$ cat src/rtl/d_reg_pkg.sv
// d_reg_pkg: shared defaults and data word type for the d_reg register slice.
package d_reg_pkg;
    localparam int D_REG_WIDTH_DEFAULT = 4;
    localparam logic [63:0] D_REG_RESET_DEFAULT = '0;
    typedef logic [D_REG_WIDTH_DEFAULT-1:0] d_word_t;
endpackage

$ cat src/rtl/d_reg_bit.sv
// d_reg_bit: one-bit load-enabled flop with complement output; bus cell when D_REG_BUS_EN is defined.
module d_reg_bit #(
    parameter logic RESET_BIT = 1'b0
) (
    input  logic Clk,
    input  logic Rst,
    input  logic Load,
    input  logic D,
`ifdef D_REG_BUS_EN
    input  logic OutEn,
    output logic Bus,
`endif
    output logic Q,
    output logic Qn
);
    logic q_d, q_q;

    always_comb q_d = Load ? D : q_q;

    always_ff @(posedge Clk) begin
        q_q <= Rst ? RESET_BIT : q_d;
    end

    assign Q  = q_q;
    assign Qn = ~q_q;
`ifdef D_REG_BUS_EN
    assign Bus = OutEn ? ~q_q : 1'bz;
`endif
endmodule

$ cat src/rtl/d_reg.sv
// d_reg: WIDTH-bit load-enabled register with Q/Qn; inverted tri-state bus output when D_REG_BUS_EN is defined.
module d_reg
    import d_reg_pkg::*;
#(
    parameter int WIDTH = D_REG_WIDTH_DEFAULT,
    parameter logic [WIDTH-1:0] RESET_VALUE = D_REG_RESET_DEFAULT[WIDTH-1:0]
) (
    input  logic             Clk,
    input  logic             Rst,
    input  logic             Load,
    input  logic [WIDTH-1:0] D,
`ifdef D_REG_BUS_EN
    input  logic             OutEn,
    output logic [WIDTH-1:0] Bus,
`endif
    output logic [WIDTH-1:0] Q,
    output logic [WIDTH-1:0] Qn
);
    for (genvar i = 0; i < WIDTH; i++) begin : g_bit
        d_reg_bit #(.RESET_BIT(RESET_VALUE[i])) u_bit (
            .Clk  (Clk),
            .Rst  (Rst),
            .Load (Load),
            .D    (D[i]),
`ifdef D_REG_BUS_EN
            .OutEn(OutEn),
            .Bus  (Bus[i]),
`endif
            .Q    (Q[i]),
            .Qn   (Qn[i])
        );
    end
endmodule

$ cat config.mk
export PLATFORM = ihp-sg13g2
export DESIGN_NAME = d_reg
export DESIGN_NICKNAME = d
export VERILOG_FILES = /design/src/rtl/d_reg_pkg.sv /design/src/rtl/d_reg_bit.sv /design/src/rtl/d_reg.sv
export SDC_FILE = /design/constraint.sdc
export NUM_CORES = 1
export LEC_CHECK = 0
export CAP_MARGIN = 10
export CORE_AREA = 18 18 81 84
export DETAILED_ROUTE_END_ITERATION = 7
export DIE_AREA = 0 0 99 102
export DONT_BUFFER_PORTS = 1
export GPL_ROUTABILITY_DRIVEN = 0
export HOLD_SLACK_MARGIN = 0.15
export PLACE_DENSITY_LB_ADDON = 0.05
export SYNTH_ARGS = -nofsm -noshare
export SYNTH_HDL_FRONTEND = slang
export SYNTH_HIERARCHICAL = 1
export SYNTH_SLANG_ARGS = --single-unit
$ cat constraint.sdc
create_clock -name Clk -period 0.8 [get_ports Clk]
set_input_delay 0.04 -clock Clk [delete_from_list [all_inputs] [get_ports Clk]]
set_output_delay 0.04 -clock Clk [all_outputs]
set_load 0.02 [all_outputs]
Word-level counts from Yosys, hierarchy flattened:

Cells that the tools add are included.

* shift-type cells: 0
* order comparisons: 0
* mux-type cells: 0
* equal/unequal tests: 0
* multipliers: 0
* bitwise gates (word level): 4
* add/sub/neg operators: 0
* reduce and logical (&&, ||, !) cells: 0
* divide/modulo/power cells: 0

Operators with widths (number)
* $not A1 Y1: 4

* bits in latches: 0
* output and inout bits: 8
* ROM bits: 0
* memories: 0
* RAM bits: 0
* bits in registers: 4
* word-level logic and storage cells: 8
* bits of input ports: 7

Logic depth before layout (Yosys ltp):

Gate-level depths: netlist (run 1).

* depth after elaboration: 1
* mapped depth: 2

Modules after synthesis:

The synthesis (run 1) kept the hierarchy.

By module, submodules not included
* d_reg_bit: area an instance 92.5 um2, cells each 6, instances 4

Worst setup path after synthesis (run 1):

No wires, ideal clock.

* path kind: reg-to-reg
* from: reg, netlist name g_bit[0].u_bit/Q
* to: reg g_bit[0].u_bit.q_q
* path buffers: 0
* required time: 0.679 ns
* arrival: 0.375 ns
* stages on the path, launching flop included: 3
* setup slack: 0.304 ns
* path through: dfrbpq_1 > nand2b_1 > a21oi_2

RTL lines
* end signal, assigned: RTL line d_reg_bit.sv:21 `q_q <= Rst ? RESET_BIT : q_d;`
* end, declared: RTL line d_reg_bit.sv:16 `logic q_d, q_q;`

==> results of run 1 <==
[routing by layer]
metal	up-vias	GRT usage	part of all wire
Metal5	-	0	0
Metal4	0	0	0
Metal3	0	0.02787	0.54
Metal2	65	0.02868	0.46
Metal1	87	-	-
[cell type report]
class	instances	area, um^2	share of cell area
Sequential cell	4	196.0	0.3956
Multi-Input combinational cell	12	123.4	0.2491
Timing Repair Buffer	6	97.98	0.1978
Tie cell	4	29.03	0.05861
Clock buffer	3	27.22	0.05495
Inverter	4	21.77	0.04396
[synthesized netlist by cell type, drive strengths merged]
| library cell | count | area [um^2] |
|---|---|---|
| a21oi | 4 | 58.06 |
| dfrbpq | 4 | 196.0 |
| inv | 4 | 21.77 |
| nand2 | 4 | 29.03 |
| nand2b | 4 | 36.29 |
| tiehi | 4 | 29.03 |
[logic make-up after synthesis]
group	Yosys count	synth area share
AOI/OAI and AO/OA	4	0.1569
buffers and inverters	4	0.05882
DFF	4	0.5294
other	4	0.07843
and+or+nand+nor	8	0.1765
[report_power, final]
part	internal, mW	switching (mW)	total, mW
logic	0.0245	0.0229	0.0474
clock network	0.0732	0.0527	0.126
registers	0.283	0.0116	0.294
[path summary, 6_finish.rpt]
path	from	to	slack (ns)	cells after the start
worst max register to register	g_bit[0].u_bit/Q$_SDFFE_PP0P_	g_bit[0].u_bit/Q$_SDFFE_PP0P_	0.25	2
worst min-delay path	g_bit[1].u_bit/Q$_SDFFE_PP0P_	g_bit[1].u_bit/Q$_SDFFE_PP0P_	0.39	2
worst max-delay path	Load	g_bit[2].u_bit/Q$_SDFFE_PP0P_	0.11	3
worst min register to register	g_bit[1].u_bit/Q$_SDFFE_PP0P_	g_bit[1].u_bit/Q$_SDFFE_PP0P_	0.39	2
[cells in the final DEF, fill, tap and decap left out]
cell,synthesis,routed
tiehi,4,4
inv_1,4,4
a21oi_2,4,4
nand2b_1,4,4
buf_2,0,3
nand2_1,4,4
dlygate4sd3_1,0,6
dfrbpq_1,4,4
[worst max-delay path, stage by stage]
cell and delay [ns]:
dlygate4sd3_1 0.46, nand2b_1 0.13, a21oi_2 0.07
==> results.yml, run 1 <==
route:
  metal2_length_um: 423
  first_pass_iters: 4
  dr_wl_metal3_um: 499
  ant_nets: 0
  post_drt_wl_per_cell_um: 27.97
  drt-vias-per-instance: 4.606
  wl_metal4_um: 0
  post-route-drc-count: 0
  dr.first_iter.drc_count: 1
  vias: 152
  wl_um: 923
global_route:
  antenna_found_initial: 0
  grt_max_degree: 9
  grt_pass1_wl_mm: 1.267
  grt_pass1_vias: 171
  track_usage: 0.01418
  gr-total-overflow: 0
floorplanning:
  dieArea_mm2: 0.01010
  fp.dieH_um: 102
  start_util: 0.09231
  taps: 0
  die_w_um: 99
  ios: 15
  core.rowCount: 17
  core_area_mm2: 0.004010
sta:
  max_clock_freq_mhz: 1456
  period_share: 0.8587
  setup_violations: 0
  maxSlewHeadroom: 0.9366
  finalHoldWorstSlack_ns: 0.3924
  drv_fanout: 0
  rsz0062_at_grt: "false"
  fin_ws_ns: 0.1131
  setup_tns_ns: 0
  skew_ns: 0
  period_minus_slack_ns: 0.6869
  slew_violations: 0
  worst_pin_slew_ns: 0.1589
  hold_viol: 0
clock_tree:
  cts_num_sinks: 4
  path_clk_slew_ns: 0.03
  cts_max_path_buffers: 2
  cts_tree: "built"
  cts_made_buffers: 3
  cts.repair.resized: 0
  hold_buffers: 6
  clock-root-buffer: "buf_2"
  h-tree-depth: 1
  cts_setup_buffers: 0
  insertion_delay_ns: 0.14
cells_and_area:
  synthToLayoutAreaGrowth_pct: 33.82
  layout.cells.non_filler: 33
  antennaDiodeCount: 0
  fill_cells: 309
  final_util: 0.1235
  fin_nets: 42
  largest_register_ffs: 4
  drive_above_1_share: 0.2121
  fin_area_um2: 495.3
pwr:
  p_leak_nw: 219.8
  total_power_uw: 467.6
  powerDensity_mw_per_mm2: 944.0
  max-vdd-ir-drop_mv: 1.742
placed_design:
  dp.cells: 24
  io_buffers: 0
  place_area_um2: 370.1
  pre_cts_slack_ns: 0.2541
setup_path:
  worstPathRequired_ns: 0.81
  critPathMaxFanout: 8
  path_class: "in -> reg"
  timing.critical_path.from_type: "input port"
  end_kind: "flop"
  cp_data_arrival_time_ns: 0.70
yosys:
  ys_seq_elements: 4
  synth_warnings: 7
  syn_area_um2: 370.1
  ys_types: 6
  synth_fp_nets: 31
  ys_seq_area_frac: 0.5294
  synth_cells: 24
  synth.avg_cell_area_um2: 15.42
run:
  maxCapViolCount: 0
outcome:
  status: "finished, final reports clean"
hold_path:
  hold_class: "reg -> reg"
No activity file was read; power rests on OpenSTA's default activity.
==> run 2, diff against run 1 <==
PLACE_DENSITY_LB_ADDON = default   (was 0.05)
==> run 2 against run 1 <==
  * Clock power fell by 5%
  * Worst hold slack barely moved
  * Sequential power barely moved
  * First-iteration DRC count rose to 5.0 times the previous value
  * Design area did not move
  * Count of clock-buffer cells in the layout did not move
  * Global-route usage fell by 0.052 points
  * Utilization did not move
  * Via count rose by 7.9%
  * Clock skew did not move
  * Setup slack got worse by 0.0077 ns
  * Highest routed layer is now Metal4
==> results.yml, run 2 (same netlist as run 1, synthesis figures left out) <==
outcome:
  status: "finished, final reports clean"
route:
  dr_wl_metal3_um: 179
  vias: 164
  ant_nets: 0
  metal2_length_um: 733
  dr.first_iter.drc_count: 5
  wl_metal4_um: 5
  post_drt_wl_per_cell_um: 27.82
  wl_um: 918
  top_layer: "Metal4"
  drt-vias-per-instance: 4.970
  first_pass_iters: 2
  post-route-drc-count: 0
cells_and_area:
  layout.cells.non_filler: 33
  final_common_cell: "dlygate4sd3_1"
  fin_area_um2: 495.3
  drive_above_1_share: 0.2121
  largest_register_ffs: 4
  synthToLayoutAreaGrowth_pct: 33.82
  antennaDiodeCount: 0
  fin_nets: 42
run:
  maxCapViolCount: 0
placed_design:
  place_area_um2: 370.1
  dp.cells: 24
  io_buffers: 0
setup_path:
  path_class: "in -> reg"
  end_kind: "flop"
  timing.critical_path.from_type: "input port"
  critPathMaxFanout: 8
  cp_data_arrival_time_ns: 0.70
  worstPathRequired_ns: 0.81
sta:
  rsz0062_at_grt: "false"
  max_clock_freq_mhz: 1440
  setup_violations: 0
  period_minus_slack_ns: 0.6946
  period_share: 0.8682
  worst_pin_slew_ns: 0.1535
  hold_viol: 0
  setup_tns_ns: 0
  skew_ns: 0
  maxSlewHeadroom: 0.9388
  slew_violations: 0
  drv_fanout: 0
clock_tree:
  h-tree-depth: 1
  insertion_delay_ns: 0.13
  cts_made_buffers: 3
  cts_max_path_buffers: 2
  cts_num_sinks: 4
  path_clk_slew_ns: 0.03
  clock-root-buffer: "buf_2"
  cts.repair.resized: 0
  cts_tree: "built"
floorplanning:
  core_area_mm2: 0.004010
  core.rowCount: 17
  die_w_um: 99
  fp.dieH_um: 102
  dieArea_mm2: 0.01010
  taps: 0
  start_util: 0.09231
  ios: 15
global_route:
  antenna_found_initial: 0
  gr-total-overflow: 0
  grt_max_degree: 9
  track_usage: 0.01366
  grt_pass1_vias: 145
  grt_pass1_wl_mm: 1.238
hold_path:
  hold_class: "in -> reg"
pwr:
  max-vdd-ir-drop_mv: 0.7677
  powerDensity_mw_per_mm2: 934.2
  total_power_uw: 462.7
  p_leak_nw: 221.4
run 2: layout make-up:
class | instances | area [um^2]
flip-flops and latches | 4 | 196.0
fillers | 302 | 3514
clock buffers | 3 | 27.22
multi-input cells | 12 | 123.4
inverters | 4 | 21.77
repair buffers | 6 | 97.98
tie cells | 4 | 29.03
run 2: worst paths after layout:
check / start / endpoint / slack [ns] / cells past startpoint
setup / recovery: Load / g_bit[0].u_bit/Q$_SDFFE_PP0P_ / 0.11 / 3
hold / removal: D[1] / g_bit[1].u_bit/Q$_SDFFE_PP0P_ / 0.39 / 3
setup reg to reg: g_bit[0].u_bit/Q$_SDFFE_PP0P_ / g_bit[0].u_bit/Q$_SDFFE_PP0P_ / 0.24 / 2
hold reg to reg: g_bit[1].u_bit/Q$_SDFFE_PP0P_ / g_bit[1].u_bit/Q$_SDFFE_PP0P_ / 0.40 / 2
run 2: power breakdown:
part / total (mW) / switching (mW) / internal [mW]
combinational: 0.0484 / 0.0239 / 0.0245
clock: 0.120 / 0.0464 / 0.0729
sequential: 0.295 / 0.0119 / 0.283
run 2: per-stage QoR:
stage	util	hold slack (ns)	setup WS, ns
after floorplan	-	0.08990	0.3043
after global placement	0.09231	0.09264	0.2706
after detailed placement	0.09231	0.09412	0.2466
after CTS	0.1235	0.3889	0.1035
after global routing	0.1235	0.3991	0.06866
final	0.1235	0.3928	0.1054
run 2: repair_timing:
action                                 in CTS  in global routing
endpoints found under the hold margin       4                  0
setup buffers                               0                  0
hold buffers                                6                  0
run 2: layer usage:
metal	up-vias	track usage
Metal1	86	-
Metal2	76	0.05125
Metal3	2	0.008175
Metal4	0	0
Metal5	-	0
run 2: critical path, stage by stage:
cell and delay [ns]:
dlygate4sd3_1 0.45, nand2b_1 0.14, a21oi_2 0.08
==> run 3, diff against run 2 <==
CTS_BUF_LIST = sg13g2_buf_8   (was default)
==> run 3 against run 2 <==
  * Maximum frequency shrank 2.8%
  * Global-route usage is essentially flat
  * Highest routed layer unchanged
  * Register-to-register slack is essentially flat
  * Power grew 48%
  * Sequential share of layout area shrank 3.2 points
  * Worst hold slack lost 0.011 ns
  * Critical path type unchanged
==> results.yml, run 3 (same netlist as run 1, synthesis figures left out) <==
route:
  vias: 162
  dr.first_iter.drc_count: 5
  drt-vias-per-instance: 4.909
  ant_nets: 0
  post_drt_wl_per_cell_um: 26.88
  first_pass_iters: 2
  post-route-drc-count: 0
  wl_um: 887
setup_path:
  end_kind: "flop"
  cp_data_arrival_time_ns: 0.70
  cp_top_family: "buffers and inverters"
  path_cells: "dlygate4sd3_1, nand2b_1, a21oi_2"
  r2r-end: "g_bit[0].u_bit/Q$_SDFFE_PP0P_"
  timing.critical_path.from_type: "input port"
  cp_num_buf_inv: 1
  cp_slowest_cell: "dlygate4sd3_1"
  rrSetupSlack_ns: 0.24
  path_class: "in -> reg"
  worstRegToRegCells: 2
  crit_path_max_incr_delay_ns: 0.45
  worstPathRequired_ns: 0.79
  worst_r2r_startpoint: "g_bit[0].u_bit/Q$_SDFFE_PP0P_"
  critPathMaxFanout: 8
floorplanning:
  ios: 15
  die_w_um: 99
  fp.dieH_um: 102
  core_area_mm2: 0.004010
  core.rowCount: 17
  dieArea_mm2: 0.01010
  taps: 0
  start_util: 0.09231
clock_tree:
  cts_num_sinks: 4
  path_clk_slew_ns: 0.02
  cts_setup_buffers: 0
  cts.repair.resized: 0
  insertion_delay_ns: 0.12
  clock-root-buffer: "buf_8"
  cts_max_path_buffers: 2
  cts_made_buffers: 3
  h-tree-depth: 1
  cts_tree: "built"
sta:
  period_minus_slack_ns: 0.7143
  hold_viol: 0
  fin_ws_ns: 0.08572
  slew_violations: 0
  period_share: 0.8928
  worst_pin_slew_ns: 0.1533
  drv_fanout: 0
  setup_tns_ns: 0
  maxSlewHeadroom: 0.9389
  rsz0062_at_grt: "false"
  skew_ns: 0
  finalHoldWorstSlack_ns: 0.3815
  setup_violations: 0
  max_clock_freq_mhz: 1400
cells_and_area:
  antennaDiodeCount: 0
  final_common_cell: "dlygate4sd3_1"
  fill_cells: 302
  synthToLayoutAreaGrowth_pct: 45.59
  fin_nets: 42
  largest_register_ffs: 4
  drive_above_1_share: 0.2121
  layout.cells.non_filler: 33
global_route:
  gr-total-overflow: 0
  grt_max_degree: 9
  track_usage: 0.01377
  grt_use_metal3: 0.008919
  grt_pass1_vias: 153
  globalRoutemetal2Util: 0.05078
  grt_pass1_wl_mm: 1.260
  antenna_found_initial: 0
  grt_util_metal4: 0
  busiest_layer: "Metal2"
placed_design:
  dp.cells: 24
  io_buffers: 0
  pre_cts_slack_ns: 0.2466
hold_path:
  holdPathStages: 0
  hold_start: "g_bit[3].u_bit/Q$_SDFFE_PP0P_"
  whs_endpoint: "Q[3]"
  hold_class: "reg -> out"
pwr:
  p_leak_nw: 219.4
  powerDensity_mw_per_mm2: 1267
  max-vdd-ir-drop_mv: 2.152
outcome:
  status: "finished, final reports clean"
run:
  maxCapViolCount: 0
## run 3: cell types whose count changed in the layout (fill, tap and decap cells not counted)
cell	delta
buf_8	+3
buf_2	-3
## run 3: area by class of cell
class                           instances  area, um^2  share of cell area
Clock buffer                            3       70.76              0.1313
Timing Repair Buffer                    6       97.98              0.1818
Tie cell                                4       29.03             0.05387
Multi-Input combinational cell         12       123.4              0.2290
Sequential cell                         4       196.0              0.3636
Inverter                                4       21.77             0.04040
## run 3: worst max path at each step
stage                             startpoint                             to  slack [ns]  cells past startpoint
2_1_floorplan  g_bit[0].u_bit/Q$_SDFFE_PP0P_  g_bit[0].u_bit/Q$_SDFFE_PP0P_        0.30                      2
3_3_place_gp   g_bit[1].u_bit/Q$_SDFFE_PP0P_  g_bit[1].u_bit/Q$_SDFFE_PP0P_        0.27                      2
3_5_place_dp   g_bit[0].u_bit/Q$_SDFFE_PP0P_  g_bit[0].u_bit/Q$_SDFFE_PP0P_        0.25                      2
4_1_cts                                 Load  g_bit[0].u_bit/Q$_SDFFE_PP0P_        0.08                      3
5_1_grt                                 Load  g_bit[3].u_bit/Q$_SDFFE_PP0P_        0.04                      3
6_report                                Load  g_bit[0].u_bit/Q$_SDFFE_PP0P_        0.09                      3
## run 3: through the flow
step / area [um^2] / util / power [mW]
floorplan: 370.1 / - / 0.3167
global placement: 370.1 / 0.09231 / 0.3213
detailed placement: 370.1 / 0.09231 / 0.3220
CTS: 538.9 / 0.1344 / 0.6885
global route: 538.9 / 0.1344 / 0.7016
finish: 538.9 / 0.1344 / 0.6829
## run 3: power by group
part / internal (mW) / switching (mW) / total [mW]
Clock: 0.274 / 0.0650 / 0.339
Combinational: 0.0245 / 0.0240 / 0.0485
Sequential: 0.284 / 0.0118 / 0.295
## run 3: what timing repair did
item                       4_1_cts  5_1_grt
hold buffers                     6        0
setup endpoints to repair        0        0
hold endpoints to repair         4        0
## run 3: metal layers
metal	up-vias	share of wire	wire, um
Metal5	-	0	0
Metal4	0	0.017	15
Metal3	6	0.19	169
Metal2	69	0.79	702
Metal1	87	-	-
